**src/rtl/cpu_defs.sv**
```systemverilog
// cpu_defs: shared encodings and helpers for the five-stage MIPS pipeline.
`default_nettype none

package cpu_defs;

  localparam int TNEW_W = 2;

  localparam logic [1:0] REGDST_RT = 2'b00;
  localparam logic [1:0] REGDST_RD = 2'b01;
  localparam logic [1:0] REGDST_RA = 2'b10;

  localparam logic [1:0] MEMTOREG_ALU = 2'b00;
  localparam logic [1:0] MEMTOREG_MEM = 2'b01;
  localparam logic [1:0] MEMTOREG_PC8 = 2'b10;

  localparam logic [2:0] ALUOP_ADD = 3'd0;
  localparam logic [2:0] ALUOP_SUB = 3'd1;
  localparam logic [2:0] ALUOP_OR  = 3'd2;
  localparam logic [2:0] ALUOP_AND = 3'd3;
  localparam logic [2:0] ALUOP_SLT = 3'd4;
  localparam logic [2:0] ALUOP_LUI = 3'd5;

  localparam logic [31:0] NOP_INSTR = 32'h0;
  localparam logic [4:0]  RA_REG    = 5'd31;

  // Field order fixes the bit layout of the control flop group.
  typedef struct packed {
    logic [1:0]        regdst;
    logic              alusrc;
    logic [1:0]        memtoreg;
    logic              regwrite;
    logic              memwrite;
    logic [2:0]        aluop;
    logic [TNEW_W-1:0] tnew;
    logic              valid;
    logic [4:0]        a3;
  } ctrl_t;

  function automatic logic [4:0] resolve_a3(input logic [1:0] regdst,
                                            input logic [4:0] rt,
                                            input logic [4:0] rd);
    logic [4:0] a3;
    case (regdst)
      REGDST_RT: a3 = rt;
      REGDST_RD: a3 = rd;
      REGDST_RA: a3 = RA_REG;
      default:   a3 = 5'd0;
    endcase
    return a3;
  endfunction

endpackage

`default_nettype wire

```
**src/rtl/pipe_dff.sv**
```systemverilog
// pipe_dff: pipeline flop group with async reset, synchronous clear and hold.
`default_nettype none

module pipe_dff #(
  parameter int W = 1
) (
  input  logic         clk,
  input  logic         reset,
  input  logic         clr,
  input  logic         hold,
  input  logic [W-1:0] d,
  output logic [W-1:0] q
);

  always_ff @(posedge clk or posedge reset) begin
    if (reset)      q <= '0;
    else if (clr)   q <= '0;
    else if (!hold) q <= d;
  end

endmodule

`default_nettype wire

```
**src/rtl/id_ex_reg.sv**
```systemverilog
// id_ex_reg: ID/EX pipeline register with bubble/flush, hold and a saturating bubble counter.
`default_nettype none

module id_ex_reg
  import cpu_defs::*;
#(
  parameter int DATA_W = 32,
  parameter int CNT_W  = 16
) (
  input  logic              clk,
  input  logic              reset,
  input  logic              clr,
  input  logic              hold,
  input  logic              valid_D,
  input  logic [31:0]       instr_D,
  input  logic [DATA_W-1:0] pc8_D,
  input  logic [DATA_W-1:0] rs_data_D,
  input  logic [DATA_W-1:0] rt_data_D,
  input  logic [DATA_W-1:0] ext_D,
  input  logic [1:0]        RegDst_D,
  input  logic              ALUSrc_D,
  input  logic [1:0]        MemtoReg_D,
  input  logic              RegWrite_D,
  input  logic              MemWrite_D,
  input  logic [2:0]        ALUOp_D,
  input  logic [TNEW_W-1:0] Tnew_D,
  output logic [31:0]       instr_E,
  output logic [DATA_W-1:0] pc8_E,
  output logic [DATA_W-1:0] rs_data_E,
  output logic [DATA_W-1:0] rt_data_E,
  output logic [DATA_W-1:0] ext_E,
  output logic [1:0]        RegDst_E,
  output logic              ALUSrc_E,
  output logic [1:0]        MemtoReg_E,
  output logic              RegWrite_E,
  output logic              MemWrite_E,
  output logic [2:0]        ALUOp_E,
  output logic [TNEW_W-1:0] Tnew_E,
  output logic [4:0]        A3_E,
  output logic              valid_E,
  output logic [CNT_W-1:0]  bubble_cnt
);

  localparam int DATA_GRP_W = 32 + 3 * DATA_W;
  localparam logic [CNT_W-1:0] CNT_MAX = '1;
  localparam logic [CNT_W-1:0] CNT_ONE = {{(CNT_W-1){1'b0}}, 1'b1};

  // An invalid instruction arriving on a normal load is squashed exactly like clr;
  // hold still takes precedence over that load.
  logic bubble_ld;
  logic pc_hold;
  logic [4:0] a3_D;
  ctrl_t ctrl_d;
  ctrl_t ctrl_q;
  logic [DATA_GRP_W-1:0] data_d;
  logic [DATA_GRP_W-1:0] data_q;
  logic [CNT_W-1:0] cnt_r;

  assign bubble_ld = clr | (~hold & ~valid_D);
  assign pc_hold   = hold & ~clr;
  assign a3_D      = (valid_D && RegWrite_D)
                     ? resolve_a3(RegDst_D, instr_D[20:16], instr_D[15:11]) : 5'd0;

  assign ctrl_d = '{regdst: RegDst_D, alusrc: ALUSrc_D, memtoreg: MemtoReg_D,
                    regwrite: RegWrite_D, memwrite: MemWrite_D, aluop: ALUOp_D,
                    tnew: Tnew_D, valid: valid_D, a3: a3_D};
  assign data_d = {instr_D, rs_data_D, rt_data_D, ext_D};

  pipe_dff #(.W($bits(ctrl_t))) u_ctrl (
    .clk(clk), .reset(reset), .clr(bubble_ld), .hold(hold), .d(ctrl_d), .q(ctrl_q)
  );

  pipe_dff #(.W(DATA_GRP_W)) u_data (
    .clk(clk), .reset(reset), .clr(bubble_ld), .hold(hold), .d(data_d), .q(data_q)
  );

  // PC+8 is never cleared by a bubble so the EX stage keeps a meaningful PC.
  pipe_dff #(.W(DATA_W)) u_addr (
    .clk(clk), .reset(reset), .clr(1'b0), .hold(pc_hold), .d(pc8_D), .q(pc8_E)
  );

  assign RegDst_E   = ctrl_q.regdst;
  assign ALUSrc_E   = ctrl_q.alusrc;
  assign MemtoReg_E = ctrl_q.memtoreg;
  assign RegWrite_E = ctrl_q.regwrite;
  assign MemWrite_E = ctrl_q.memwrite;
  assign ALUOp_E    = ctrl_q.aluop;
  assign Tnew_E     = ctrl_q.tnew;
  assign valid_E    = ctrl_q.valid;
  assign A3_E       = ctrl_q.a3;

  assign {instr_E, rs_data_E, rt_data_E, ext_E} = data_q;

  always_ff @(posedge clk or posedge reset) begin
    if (reset)                         cnt_r <= '0;
    else if (clr && cnt_r != CNT_MAX)  cnt_r <= cnt_r + CNT_ONE;
  end

  assign bubble_cnt = cnt_r;

endmodule

`default_nettype wire

```
**config.mk**
```make
export PLATFORM = asap7
export DESIGN_NAME = id_ex_reg
export DESIGN_NICKNAME = d
export VERILOG_FILES = /design/src/rtl/cpu_defs.sv /design/src/rtl/pipe_dff.sv /design/src/rtl/id_ex_reg.sv
export SDC_FILE = /design/constraint.sdc
export NUM_CORES = 1
export LEC_CHECK = 0
export ABC_AREA = 1
export ABC_CLOCK_PERIOD_IN_PS = 280
export BUFFER_PORTS_ARGS = -buffer_cell BUFx2_ASAP7_75t_R
export CORE_UTILIZATION = 30
export CORNER = BC
export CTS_CLUSTER_SIZE = 14
export DETAILED_ROUTE_END_ITERATION = 8
export SYNTH_ARGS = -nofsm -noshare
export SYNTH_HDL_FRONTEND = slang
export SYNTH_HIERARCHICAL = 1
export SYNTH_MINIMUM_KEEP_SIZE = 0
export SYNTH_SLANG_ARGS = --single-unit
```
**constraint.sdc**
```tcl
# times in ps, capacitances in fF
create_clock -name clk -period 280 [get_ports clk]
set_clock_uncertainty 20 [all_clocks]
set_input_delay 14 -clock clk [delete_from_list [all_inputs] [get_ports clk]]
set_output_delay 14 -clock clk [all_outputs]
set_load 3 [all_outputs]
```
==> results of run 1 <==
[cell type report]
cell class / instances / share of cell area
tap: 174 / 0.0189
multi-input combinational: 632 / 0.278
timing repair buffer: 1208 / 0.332
tie: 195 / 0.0318
inverter: 212 / 0.0376
clock buffer: 23 / 0.0236
clock inverter: 9 / 0.00381
sequential: 194 / 0.274
[cells by family (layout without fill, tap and decap cells)]
family,count (synthesis),count (layout),synth area share
DFF,194,194,0.439
other,5,195,0.00131
buffers and inverters,280,1452,0.114
AOI/OAI and AO/OA,114,114,0.0785
and+or+nand+nor,510,510,0.359
xor gates and xnor gates,8,8,0.00784
[synth_stat cells]
cell type	count	area [µm²]
AND4x1	1	0.102
BUFx3	20	1.75
AND3x1	1	0.0875
INVx2	1	0.0583
DFFASRHQNx1	194	73.5
INVx5	1	0.102
NAND2x1	271	23.7
AND2x2	6	0.525
XOR2x2	6	0.962
INVx1	206	9.01
AOI21x1	99	11.5
OA211x2	5	0.583
BUFx6f	20	2.92
BUFx4f	10	1.17
OR4x1	2	0.204
OAI21x1	5	0.583
AND2x4	1	0.146
CKINVDCx16	1	0.437
NAND3x1	178	28.5
BUFx2	7	0.510
NAND2x2	20	2.92
AO21x1	5	0.437
NOR2x2	8	1.17
NOR2x1	16	1.40
XOR2x1	2	0.350
BUFx5	1	0.117
NOR3x1	3	0.481
INVx4	1	0.0875
NAND3x2	3	0.875
INVx8	2	0.292
TIELOx1	1	0.0437
BUFx12f	10	2.62
TIEHIx1	4	0.175
[layer usage]
| metal | wire length, µm | share of wire | up-vias | track usage |
|---|---|---|---|---|
| M7 | 0 | 0 | - | 0 |
| M6 | 0 | 0 | 0 | 0 |
| M5 | 204 | 0.042 | 0 | 0.0254 |
| M4 | 520 | 0.11 | 229 | 0.0402 |
| M3 | 2440 | 0.50 | 908 | 0.157 |
| M2 | 1670 | 0.35 | 8138 | 0.175 |
| M1 | - | - | 5866 | - |
[registers in the layout, indices dropped and copies added, names as in the netlist]
register / count
u_ctrl/q: 18
bubble_cnt: 16
u_data/q: 128
u_addr/q: 32
[where the power goes]
group / switching (W) / internal [W]
sequential: 0.0000514 / 0.000768
clock: 0.000464 / 0.000669
combinational: 0.000501 / 0.000402
[metrics by stage]
stage,instances,power [W],worst slack [ps]
global route,2647,0.00295,-4.51
finish,2647,0.00286,-10.9
detailed placement,1805,0.00149,54.9
global placement,1805,0.00149,56.3
CTS,2205,0.00273,68.1
floorplan,1301,0.00132,7.93
[placed cells by master, fill, tap and decap left out, types with 6 or more instances in the layout]
| cell type | n |
|---|---|
| AND2x2 | 6 |
| AOI21x1 | 99 |
| BUFx16f | 16 |
| BUFx2 | 1181 |
| BUFx3 | 21 |
| BUFx6f | 7 |
| DFFASRHQNx1 | 194 |
| INVx1 | 204 |
| NAND2x1 | 271 |
| NAND2x2 | 20 |
| NAND3x1 | 178 |
| NOR2x1 | 16 |
| NOR2x2 | 8 |
| TIEHIx1 | 194 |
| XOR2x2 | 6 |
[worst max-delay path by stage]
stage | startpoint | to | slack (ps)
6_report | clr | u_data/q[127] | -11
5_1_grt | clr | u_data/q[127] | -5
4_1_cts | bubble_cnt[1] | bubble_cnt[9] | 68
3_5_place_dp | hold | u_data/q[5] | 55
3_3_place_gp | hold | u_data/q[9] | 56
2_1_floorplan | reset | u_data/q[0] | 8
[critical path, delay by kind of cell]
kind                   cells  cell delay [ps]
buffers and inverters      9              150
AO/OA/AOI/OAI              2               51
==> metrics.md, run 1 <==
| Metric | Value |
|---|---|
| Hold_buf cts | `368` |
| Lkg Pwr | `around 140 nW` |
| Post-Synthesis Cells | `1,111` |
| CTS-repair resized insts | `0` |
| Most frequent cell on the critical path | `BUFx2` |
| IO Port Bufs | `370` |
| Share of layout cells above drive strength 1 | `0.524` |
| Setup-failing EPs final | `16` |
| Worst-margin pin slew | `319 ps` |
| Antenna Cells | `0` |
| Clock root cell | `BUFx8` |
| Pre-Repair DR Iteration Count | `4` |
| Row count | `87` |
| Iteration-0 DRC Markers | `223` |
| Worst Hold End | `u_data/q[45]` |
| Multi-input gate area | `74.6 µm²` |
| Initial Util | `0.302` |
| Die Area | `657 µm²` |
| Worst Setup Start Kind | `input port` |
| RR Startpoint | `bubble_cnt[4]` |
| Die height | `25.6 µm` |
| DRC viols | `0` |
| Mapped Avg Cell Area | `0.151 µm²` |
| Cts bufs inserted | `17` |
| Count of final max-slew check failures | `0` |
| Max Clk Rate | `3440 MHz` |
| First-pass GRT wire length | `6650 µm` |
| Highest-delay cell along the critical path | `BUFx6f` |
| Yosys warns | `35` |
| Hold WS | `-10.8 ps` |
| Clock Path Buffers | `2` |
| Clock sink count | `194` |
| GP Congestion | `0.575` |
| Worst R2R Path Depth | `6` |
| Worst IR Drop VDD | `~4.5 mV` |
| CP endpoint kind | `flop` |
| DP HPWL | `3070 µm` |
| CORE AREA | `~550 µm²` |
| Synth cell types | `33` |
| Worst EP arrival | `313 ps` |
| Number of synthesized register bits | `194` |
| Clk Latency, worst-skew pair | `about 70 ps` |
| Synthesized area | `167 µm²` |
| Setup tns final | `-67.8 ps` |
| Die width | `25.6 µm` |
| Final design area excluding fillers | `268 µm²` |
| Largest net degree at the start of global routing | `75` |
| Worst path required time | `302 ps` |
| Outcome | `finished with violations` |
| Crit path kind | `input port to flop` |
| Cell Area, Placed | `between 200 and 250 µm²` |
| Max-Slew Margin vs Limit | `0.00205` |
| R2r endpoint | `bubble_cnt[1]` |
| Via/cell ratio | `5.72` |
| Final period utilization | `1.04` |
| Number of global-route vias before repair | `12.8k` |
| GR Overflow Total | `0` |
| CTS tree | `built` |
| Vias | `15.1k` |
| Hold Fails Final Rpt | `72` |
| Nets | `2,637` |
| Worst min path class | `input port to flop` |
| Clk pin slew, worst setup/hold paths | `approximately 12 ps` |
| Crit path cell chain | `BUFx2 -> BUFx2 -> BUFx2 -> BUFx2 -> BUFx2 -> BUFx2 -> INVx4 -> OAI21x1 -> BUFx6f -> AOI21x1 -> BUFx2` |
| # H-tree levels | `4` |
| Post-layout util | `0.484` |
| Crit path max fanout | `74` |
| Per-cell routed wire length | `approximately 1.8 µm` |
| Hold path depth | `7` |
| Max cap viols | `0` |
| WL final | `just under 5000 µm` |
| IO Pins | `about 370` |
| Post-synthesis sequential area ratio | `0.439` |
| Post-route worst setup slack | `-10.9 ps` |
| Final min period | `291 ps` |
| Post-CTS setup buffers | `0` |
| All-Layer GR Usage | `0.0808` |
| # fillers | `2,500` |
| Failing checks | `hold timing, setup timing` |
| Crit path largest cell delay | `around 36 ps` |
| Worst R2R Setup Slack | `slightly below 70 ps` |
| Pwr/cell area | `10,700 mW/mm²` |
| Final antenna-violating net count | `0` |
| HP Start | `rt_data_D[13]` |
| Register area | `about 74 µm²` |
| Area growth from synthesis to final layout | `60.1%` |
Power figures use the tool's default switching activity.
==> inputs of run 2 (changes only) <==
Settings changed: CTS_CLUSTER_DIAMETER from default to 10, RECOVER_POWER from default to 100.
==> run 2 against run 1 <==
Net effect:
- via count down 0.19%
- sequential share of layout area hardly changed
- core utilization barely moved
- global-route usage unchanged
- register-to-register slack is essentially flat
- final cell count unchanged
- combinational power hardly changed
- clock power hardly changed
- critical path depth stayed put
- the flow finishes with violations (hold timing, slew limit, setup timing)
==> metrics.md, run 2 (synthesized netlist as in run 1, its figures left out) <==
| Metric | Value |
|---|---|
| Outcome | `finished with violations` |
| Max Clk Rate | `3390 MHz (-1.3%)` |
| Die height | `25.6 µm (unchanged)` |
| Final antenna-violating net count | `0 (unchanged)` |
| GR Overflow Total | `0 (unchanged)` |
| Cts bufs inserted | `17 (unchanged)` |
| Clock root cell | `BUFx8` |
| CTS tree | `built` |
| Hold WS | `-10.8 ps (+0.0192 ps)` |
| Row count | `87 (unchanged)` |
| Worst path required time | `302 ps (about the same)` |
| Most common cell after layout, fill and taps aside | `BUFx2` |
| WL final | `4830 µm (-0.12%)` |
| Largest net degree at the start of global routing | `75 (unchanged)` |
| Nets | `2,637 (unchanged)` |
| Count of final max-slew check failures | `15 (+15)` |
| Crit path kind | `input port to flop` |
| Final design area excluding fillers | `268 µm² (about the same)` |
| First-pass GRT wire length | `6650 µm (unchanged)` |
| Max FFs per register | `128 (unchanged)` |
| Worst R2R Path Depth | `6 (unchanged)` |
| # H-tree levels | `4 (unchanged)` |
| Clk pin slew, worst setup/hold paths | `12 ps (about the same)` |
| Post-CTS setup buffers | `0 (unchanged)` |
| Dpl cells | `1,805 (unchanged)` |
| Setup-failing EPs final | `21 (+5)` |
| Multi-input gate area | `74.6 µm² (unchanged)` |
| Register area | `73.5 µm² (unchanged)` |
| Top reg by flops | `u_data/q` |
| # fillers | `2,500 (unchanged)` |
| Worst-margin pin slew | `329 ps (+9.78 ps)` |
| Die Area | `657 µm² (unchanged)` |
| DRC viols | `0 (unchanged)` |
| Worst Setup Start Kind | `input port` |
| GP Congestion | `0.575 (unchanged)` |
| DP HPWL | `3070 µm (unchanged)` |
| Non-Filler Instances | `2,647 (unchanged)` |
| Max cap viols | `0 (unchanged)` |
| Iteration-0 DRC Markers | `225 (+0.90%)` |
| Antenna Cells | `0 (unchanged)` |
| Clock Path Buffers | `2 (unchanged)` |
| Clk Latency, worst-skew pair | `70 ps (about the same)` |
| Per-cell routed wire length | `1.83 µm (-0.12%)` |
| Initial Util | `0.302 (unchanged)` |
| RR Startpoint | `bubble_cnt[4]` |
| Worst EP arrival | `317 ps (+4 ps)` |
| Pwr/cell area | `10,700 mW/mm² (about the same)` |
| Worst IR Drop VDD | `4.53 mV (about the same)` |
| CP endpoint kind | `flop` |
| M4 routed WL | `524 µm (+0.77%)` |
| All-Layer GR Usage | `0.0808 (unchanged)` |
| Most frequent cells in the layout | `1,186 x BUFx2, 271 x NAND2x1, 205 x INVx1, 194 x DFFASRHQNx1, 194 x TIEHIx1` |
| Crit. Startpoint | `clr` |
| Hold Fails Final Rpt | `72 (unchanged)` |
| Worst min path class | `input port to flop` |
| R2r endpoint | `bubble_cnt[1]` |
| Share of layout cells above drive strength 1 | `0.524 (about the same)` |
| Lkg Pwr | `144 nW (-0.14%)` |
| Pre-Repair DR Iteration Count | `4 (unchanged)` |
| Routed wl M3 | `2430 µm (-0.45%)` |
| Max-Slew Margin vs Limit | `-0.0285 (-0.0306)` |
| CP Capture Point | `u_data/q[127]` |
| Final min period | `295 ps (+3.92 ps)` |
| Failing checks | `hold timing, slew limit, setup timing` |
| Worst R2R Setup Slack | `68 ps (about the same)` |
| Area growth from synthesis to final layout | `60.0% (about the same)` |
| Die width | `25.6 µm (unchanged)` |
| CORE AREA | `554 µm² (unchanged)` |
| Final period utilization | `1.05 (+0.0140)` |
| Clock sink count | `194 (unchanged)` |
| Crit path max fanout | `74 (unchanged)` |
| Hold path depth | `7 (unchanged)` |
| Wl on M2 | `1670 µm (about the same)` |
| IO Port Bufs | `370 (unchanged)` |
| Via/cell ratio | `5.71 (-0.19%)` |
| Cell Area, Placed | `202 µm² (unchanged)` |
| Largest regs | `u_data/q (128), u_addr/q (32), u_ctrl/q (18)` |
| Number of global-route vias before repair | `12.8k (unchanged)` |
| IO Pins | `371 (unchanged)` |
| Vias | `15.1k (-0.19%)` |
| Post-route worst setup slack | `-14.8 ps (-3.92 ps)` |
run 2: routing by layer:
layer | track usage | vias up | share of wire
M7 | 0 | - | 0
M6 | 0 | 0 | 0
M5 | 0.0254 | 0 | 0.042
M4 | 0.0402 | 232 | 0.11
M3 | 0.157 | 912 | 0.50
M2 | 0.175 | 8102 | 0.35
M1 | - | 5866 | -
run 2: final cells by class:
class | count | area share
Tap cell | 174 | 0.0189
Clock buffer | 23 | 0.0236
Inverter | 212 | 0.0375
Clock inverter | 9 | 0.00381
Tie cell | 195 | 0.0318
Multi-Input combinational cell | 632 | 0.278
Timing Repair Buffer | 1208 | 0.331
Sequential cell | 194 | 0.274
run 2: report_power, final:
part	total, W	leakage (nW)	switching, W	internal [W]
logic	0.000902	117	0.000501	0.000402
clock network	0.00113	6.91	0.000465	0.000669
registers	0.000819	20.5	0.0000513	0.000768
run 2: repair_timing:
item | in CTS | in global routing
endpoints found under the hold margin | 274 | 281
hold buffers | 368 | 442
gates resized for setup | 0 | 0
endpoints found under the setup margin | 0 | 0
run 2: critical path, stage by stage:
cell and delay (ps):
BUFx2 11, BUFx2 13, BUFx2 12, BUFx2 12, BUFx2 12, BUFx2 21
INVx4 13, OAI21x1 16, BUFx6f 36, AOI21x1 35, BUFx2 21
run 2: how the worst min path moves through the flow:
| stage | startpoint | endpoint | slack [ps] |
|---|---|---|---|
| floorplan | MemtoReg_D[0] | u_ctrl/q[13] | -2 |
| global placement | MemtoReg_D[0] | u_ctrl/q[13] | 12 |
| detailed placement | ext_D[26] | u_data/q[26] | 12 |
| CTS | rt_data_D[15] | u_data/q[47] | -55 |
| global route | rt_data_D[15] | u_data/q[47] | -14 |
| finish | rt_data_D[13] | u_data/q[45] | -11 |
run 2: stage by stage:
| stage | utilization | worst slack, ps | TNS [ps] | hold WS [ps] | power (W) |
|---|---|---|---|---|---|
| 2_1_floorplan | - | 7.93 | 0 | -1.86 | 0.00132 |
| 3_3_place_gp | 0.364 | 56.3 | 0 | 11.5 | 0.00149 |
| 3_5_place_dp | 0.364 | 54.9 | 0 | 11.8 | 0.00149 |
| 4_1_cts | 0.426 | 68.1 | 0 | -55.1 | 0.00273 |
| 5_1_grt | 0.483 | -4.51 | -9.45 | -14.1 | 0.00295 |
| 6_report | 0.483 | -14.8 | -145 | -10.8 | 0.00286 |
==> inputs of run 3 (changes only) <==
Settings changed: ABC_CLOCK_PERIOD_IN_PS 280 to 320.
Clock period 280 ps to 320 ps, I/O delays scaled along.
==> run 3 against run 2 <==
Net effect:
- the run ends with hold timing, capacitance limit, slew limit unresolved
- clock-buffer cell count stayed put
- final cell count down 0.34%
- power is 12% lower
- worst hold slack improved by 9.0 ps
- critical path type unchanged
- critical endpoint is now u_data/q[124]
==> metrics.md, run 3 (synthesized netlist as in run 1, its figures left out) <==
| Metric | Value |
|---|---|
| Area growth from synthesis to final layout | `60.0% (about the same)` |
| Die height | `25.6 µm (unchanged)` |
| Hold path depth | `7 (unchanged)` |
| Per-cell routed wire length | `1.82 µm (-0.24%)` |
| Largest net degree at the start of global routing | `75 (unchanged)` |
| Post-layout util | `0.483 (about the same)` |
| Worst-margin pin slew | `399 ps (+69.4 ps)` |
| CP Capture Point | `u_data/q[124]` |
| First-pass GRT wire length | `6590 µm (-0.92%)` |
| Via/cell ratio | `5.72 (+0.20%)` |
| Pre-Repair DR Iteration Count | `4 (unchanged)` |
| Vias | `15.1k (-0.15%)` |
| RR Startpoint | `bubble_cnt[12]` |
| # fillers | `2,514 (+0.56%)` |
| Initial Util | `0.302 (unchanged)` |
| Worst min path class | `input port to flop` |
| Iteration-0 DRC Markers | `259 (+15%)` |
| Clk pin slew, worst setup/hold paths | `11 ps (about the same)` |
| Crit path kind | `input port to flop` |
| Count of final max-slew check failures | `58 (+43)` |
| Wl on M2 | `1650 µm (-1.6%)` |
| Final min period | `~290 ps` |
| Worst IR Drop VDD | `4.11 mV (-9.2%)` |
| Lkg Pwr | `144 nW (+0.27%)` |
| CTS-repair resized insts | `0 (unchanged)` |
| GR Overflow Total | `0 (unchanged)` |
| CORE AREA | `554 µm² (unchanged)` |
| Outcome | `finished with violations` |
| Share of layout cells above drive strength 1 | `0.522 (-0.00214)` |
| Max FFs per register | `128 (unchanged)` |
| Crit. Startpoint | `clr` |
| Post-CTS setup buffers | `0 (unchanged)` |
| Non-Filler Instances | `2,638 (-0.34%)` |
| Crit path max fanout | `74 (unchanged)` |
| RSZ-0062 raised after global routing | `no` |
| CP endpoint kind | `flop` |
| Hold Fails Final Rpt | `20 (-72%)` |
| Top reg by flops | `u_data/q` |
| Number of global-route vias before repair | `12.8k (-0.28%)` |
| IO Pins | `371 (unchanged)` |
| M4 routed WL | `522 µm (-0.38%)` |
| Routed wl M3 | `2380 µm (-1.9%)` |
| Worst EP arrival | `316 ps (about the same)` |
| Max-Slew Margin vs Limit | `-0.245 (-0.217)` |
| Most common cell after layout, fill and taps aside | `BUFx2` |
| Clock Path Buffers | `2 (unchanged)` |
| Die Area | `657 µm² (unchanged)` |
| # H-tree levels | `4 (unchanged)` |
| Pwr/cell area | `9370 mW/mm² (-12%)` |
| Clock root cell | `BUFx8` |
| Cts bufs inserted | `17 (unchanged)` |
| R2r endpoint | `bubble_cnt[11]` |
| Worst path required time | `342 ps (+40 ps)` |
| Setup tns final | `0 ps (+145 ps)` |
| Worst R2R Setup Slack | `104 ps (+36 ps)` |
| Setup-failing EPs final | `0 (-100%)` |
| Dpl cells | `1,799 (-0.33%)` |
| Clk Latency, worst-skew pair | `62 ps (-8 ps)` |
| Max Clk Rate | `3400 MHz` |
| CTS tree | `built` |
| Hold WS | `-1.75 ps (+9.01 ps)` |
| Worst R2R Path Depth | `9 (+3)` |
| Clock sink count | `194 (unchanged)` |
| Most frequent cells in the layout | `1,180 x BUFx2, 271 x NAND2x1, 206 x INVx1, 194 x DFFASRHQNx1, 194 x TIEHIx1` |
| IO Port Bufs | `370 (unchanged)` |
| DP HPWL | `3030 µm (-1.1%)` |
| Row count | `87 (unchanged)` |
| Largest regs | `u_data/q (128), u_addr/q (32), u_ctrl/q (18)` |
| Register area | `73.5 µm² (unchanged)` |
| Final period utilization | `0.919` |
| GP Congestion | `0.584 (+1.6%)` |
| WL final | `4800 µm (-0.58%)` |
| Max cap viols | `1 (+1)` |
| Worst Setup Start Kind | `input port` |
| Antenna Cells | `0 (unchanged)` |
| Nets | `2,629 (-0.30%)` |
| DRC viols | `0 (unchanged)` |
| Hold_buf cts | `368 (unchanged)` |
| All-Layer GR Usage | `0.0803 (-0.000513)` |
| Die width | `25.6 µm (unchanged)` |
| Failing checks | `hold timing, capacitance limit, slew limit` |
| Final antenna-violating net count | `0 (unchanged)` |
| Multi-input gate area | `74.6 µm² (unchanged)` |
run 3: worst min-delay path by stage:
| stage | start | endpoint | slack, ps |
|---|---|---|---|
| global route | rt_data_D[17] | u_data/q[49] | -5 |
| floorplan | MemtoReg_D[0] | u_ctrl/q[13] | 0.1 |
| finish | ext_D[9] | u_data/q[9] | -2 |
| CTS | rt_data_D[18] | u_data/q[50] | -54 |
| detailed placement | MemtoReg_D[0] | u_ctrl/q[13] | 14 |
| global placement | ext_D[3] | u_data/q[3] | 14 |
run 3: layout make-up:
cell class | count | area share
repair buffers | 1200 | 0.331
inverters | 212 | 0.0373
multi-input cells | 632 | 0.278
tie cells | 195 | 0.0318
clock inverters | 8 | 0.00354
well taps | 174 | 0.0189
clock buffers | 23 | 0.0244
flip-flops and latches | 194 | 0.274
run 3: metrics by stage:
stage	setup slack [ps]	total power, W	cell area, µm²
global route	31.0	0.00260	268
CTS	109	0.00241	236
finish	25.8	0.00251	268
detailed placement	89.8	0.00131	202
floorplan	45.9	0.00115	176
global placement	92.9	0.00130	202
run 3: report_power, final:
part | total (W) | internal [W] | switching, W
combinational | 0.000790 | 0.000354 | 0.000436
clock | 0.00100 | 0.000604 | 0.000399
sequential | 0.000718 | 0.000672 | 0.0000456
total | 0.00251 | 0.00163 | 0.000881
run 3: critical path, stage by stage:
cell and delay [ps]:
BUFx2 11, BUFx2 13, BUFx2 12, BUFx2 12, BUFx2 19, INVx1 26, OAI21x1 22, BUFx6f 33
AOI21x1 34, BUFx2 20
run 3: per-layer routing:
metal | part of all wire | track usage | vias to the layer above
M1 | - | - | 5849
M2 | 0.34 | 0.172 | 8029
M3 | 0.50 | 0.159 | 953
M4 | 0.11 | 0.0375 | 259
M5 | 0.052 | 0.0260 | 0
M6 | 0 | 0 | 0
M7 | 0 | 0 | -
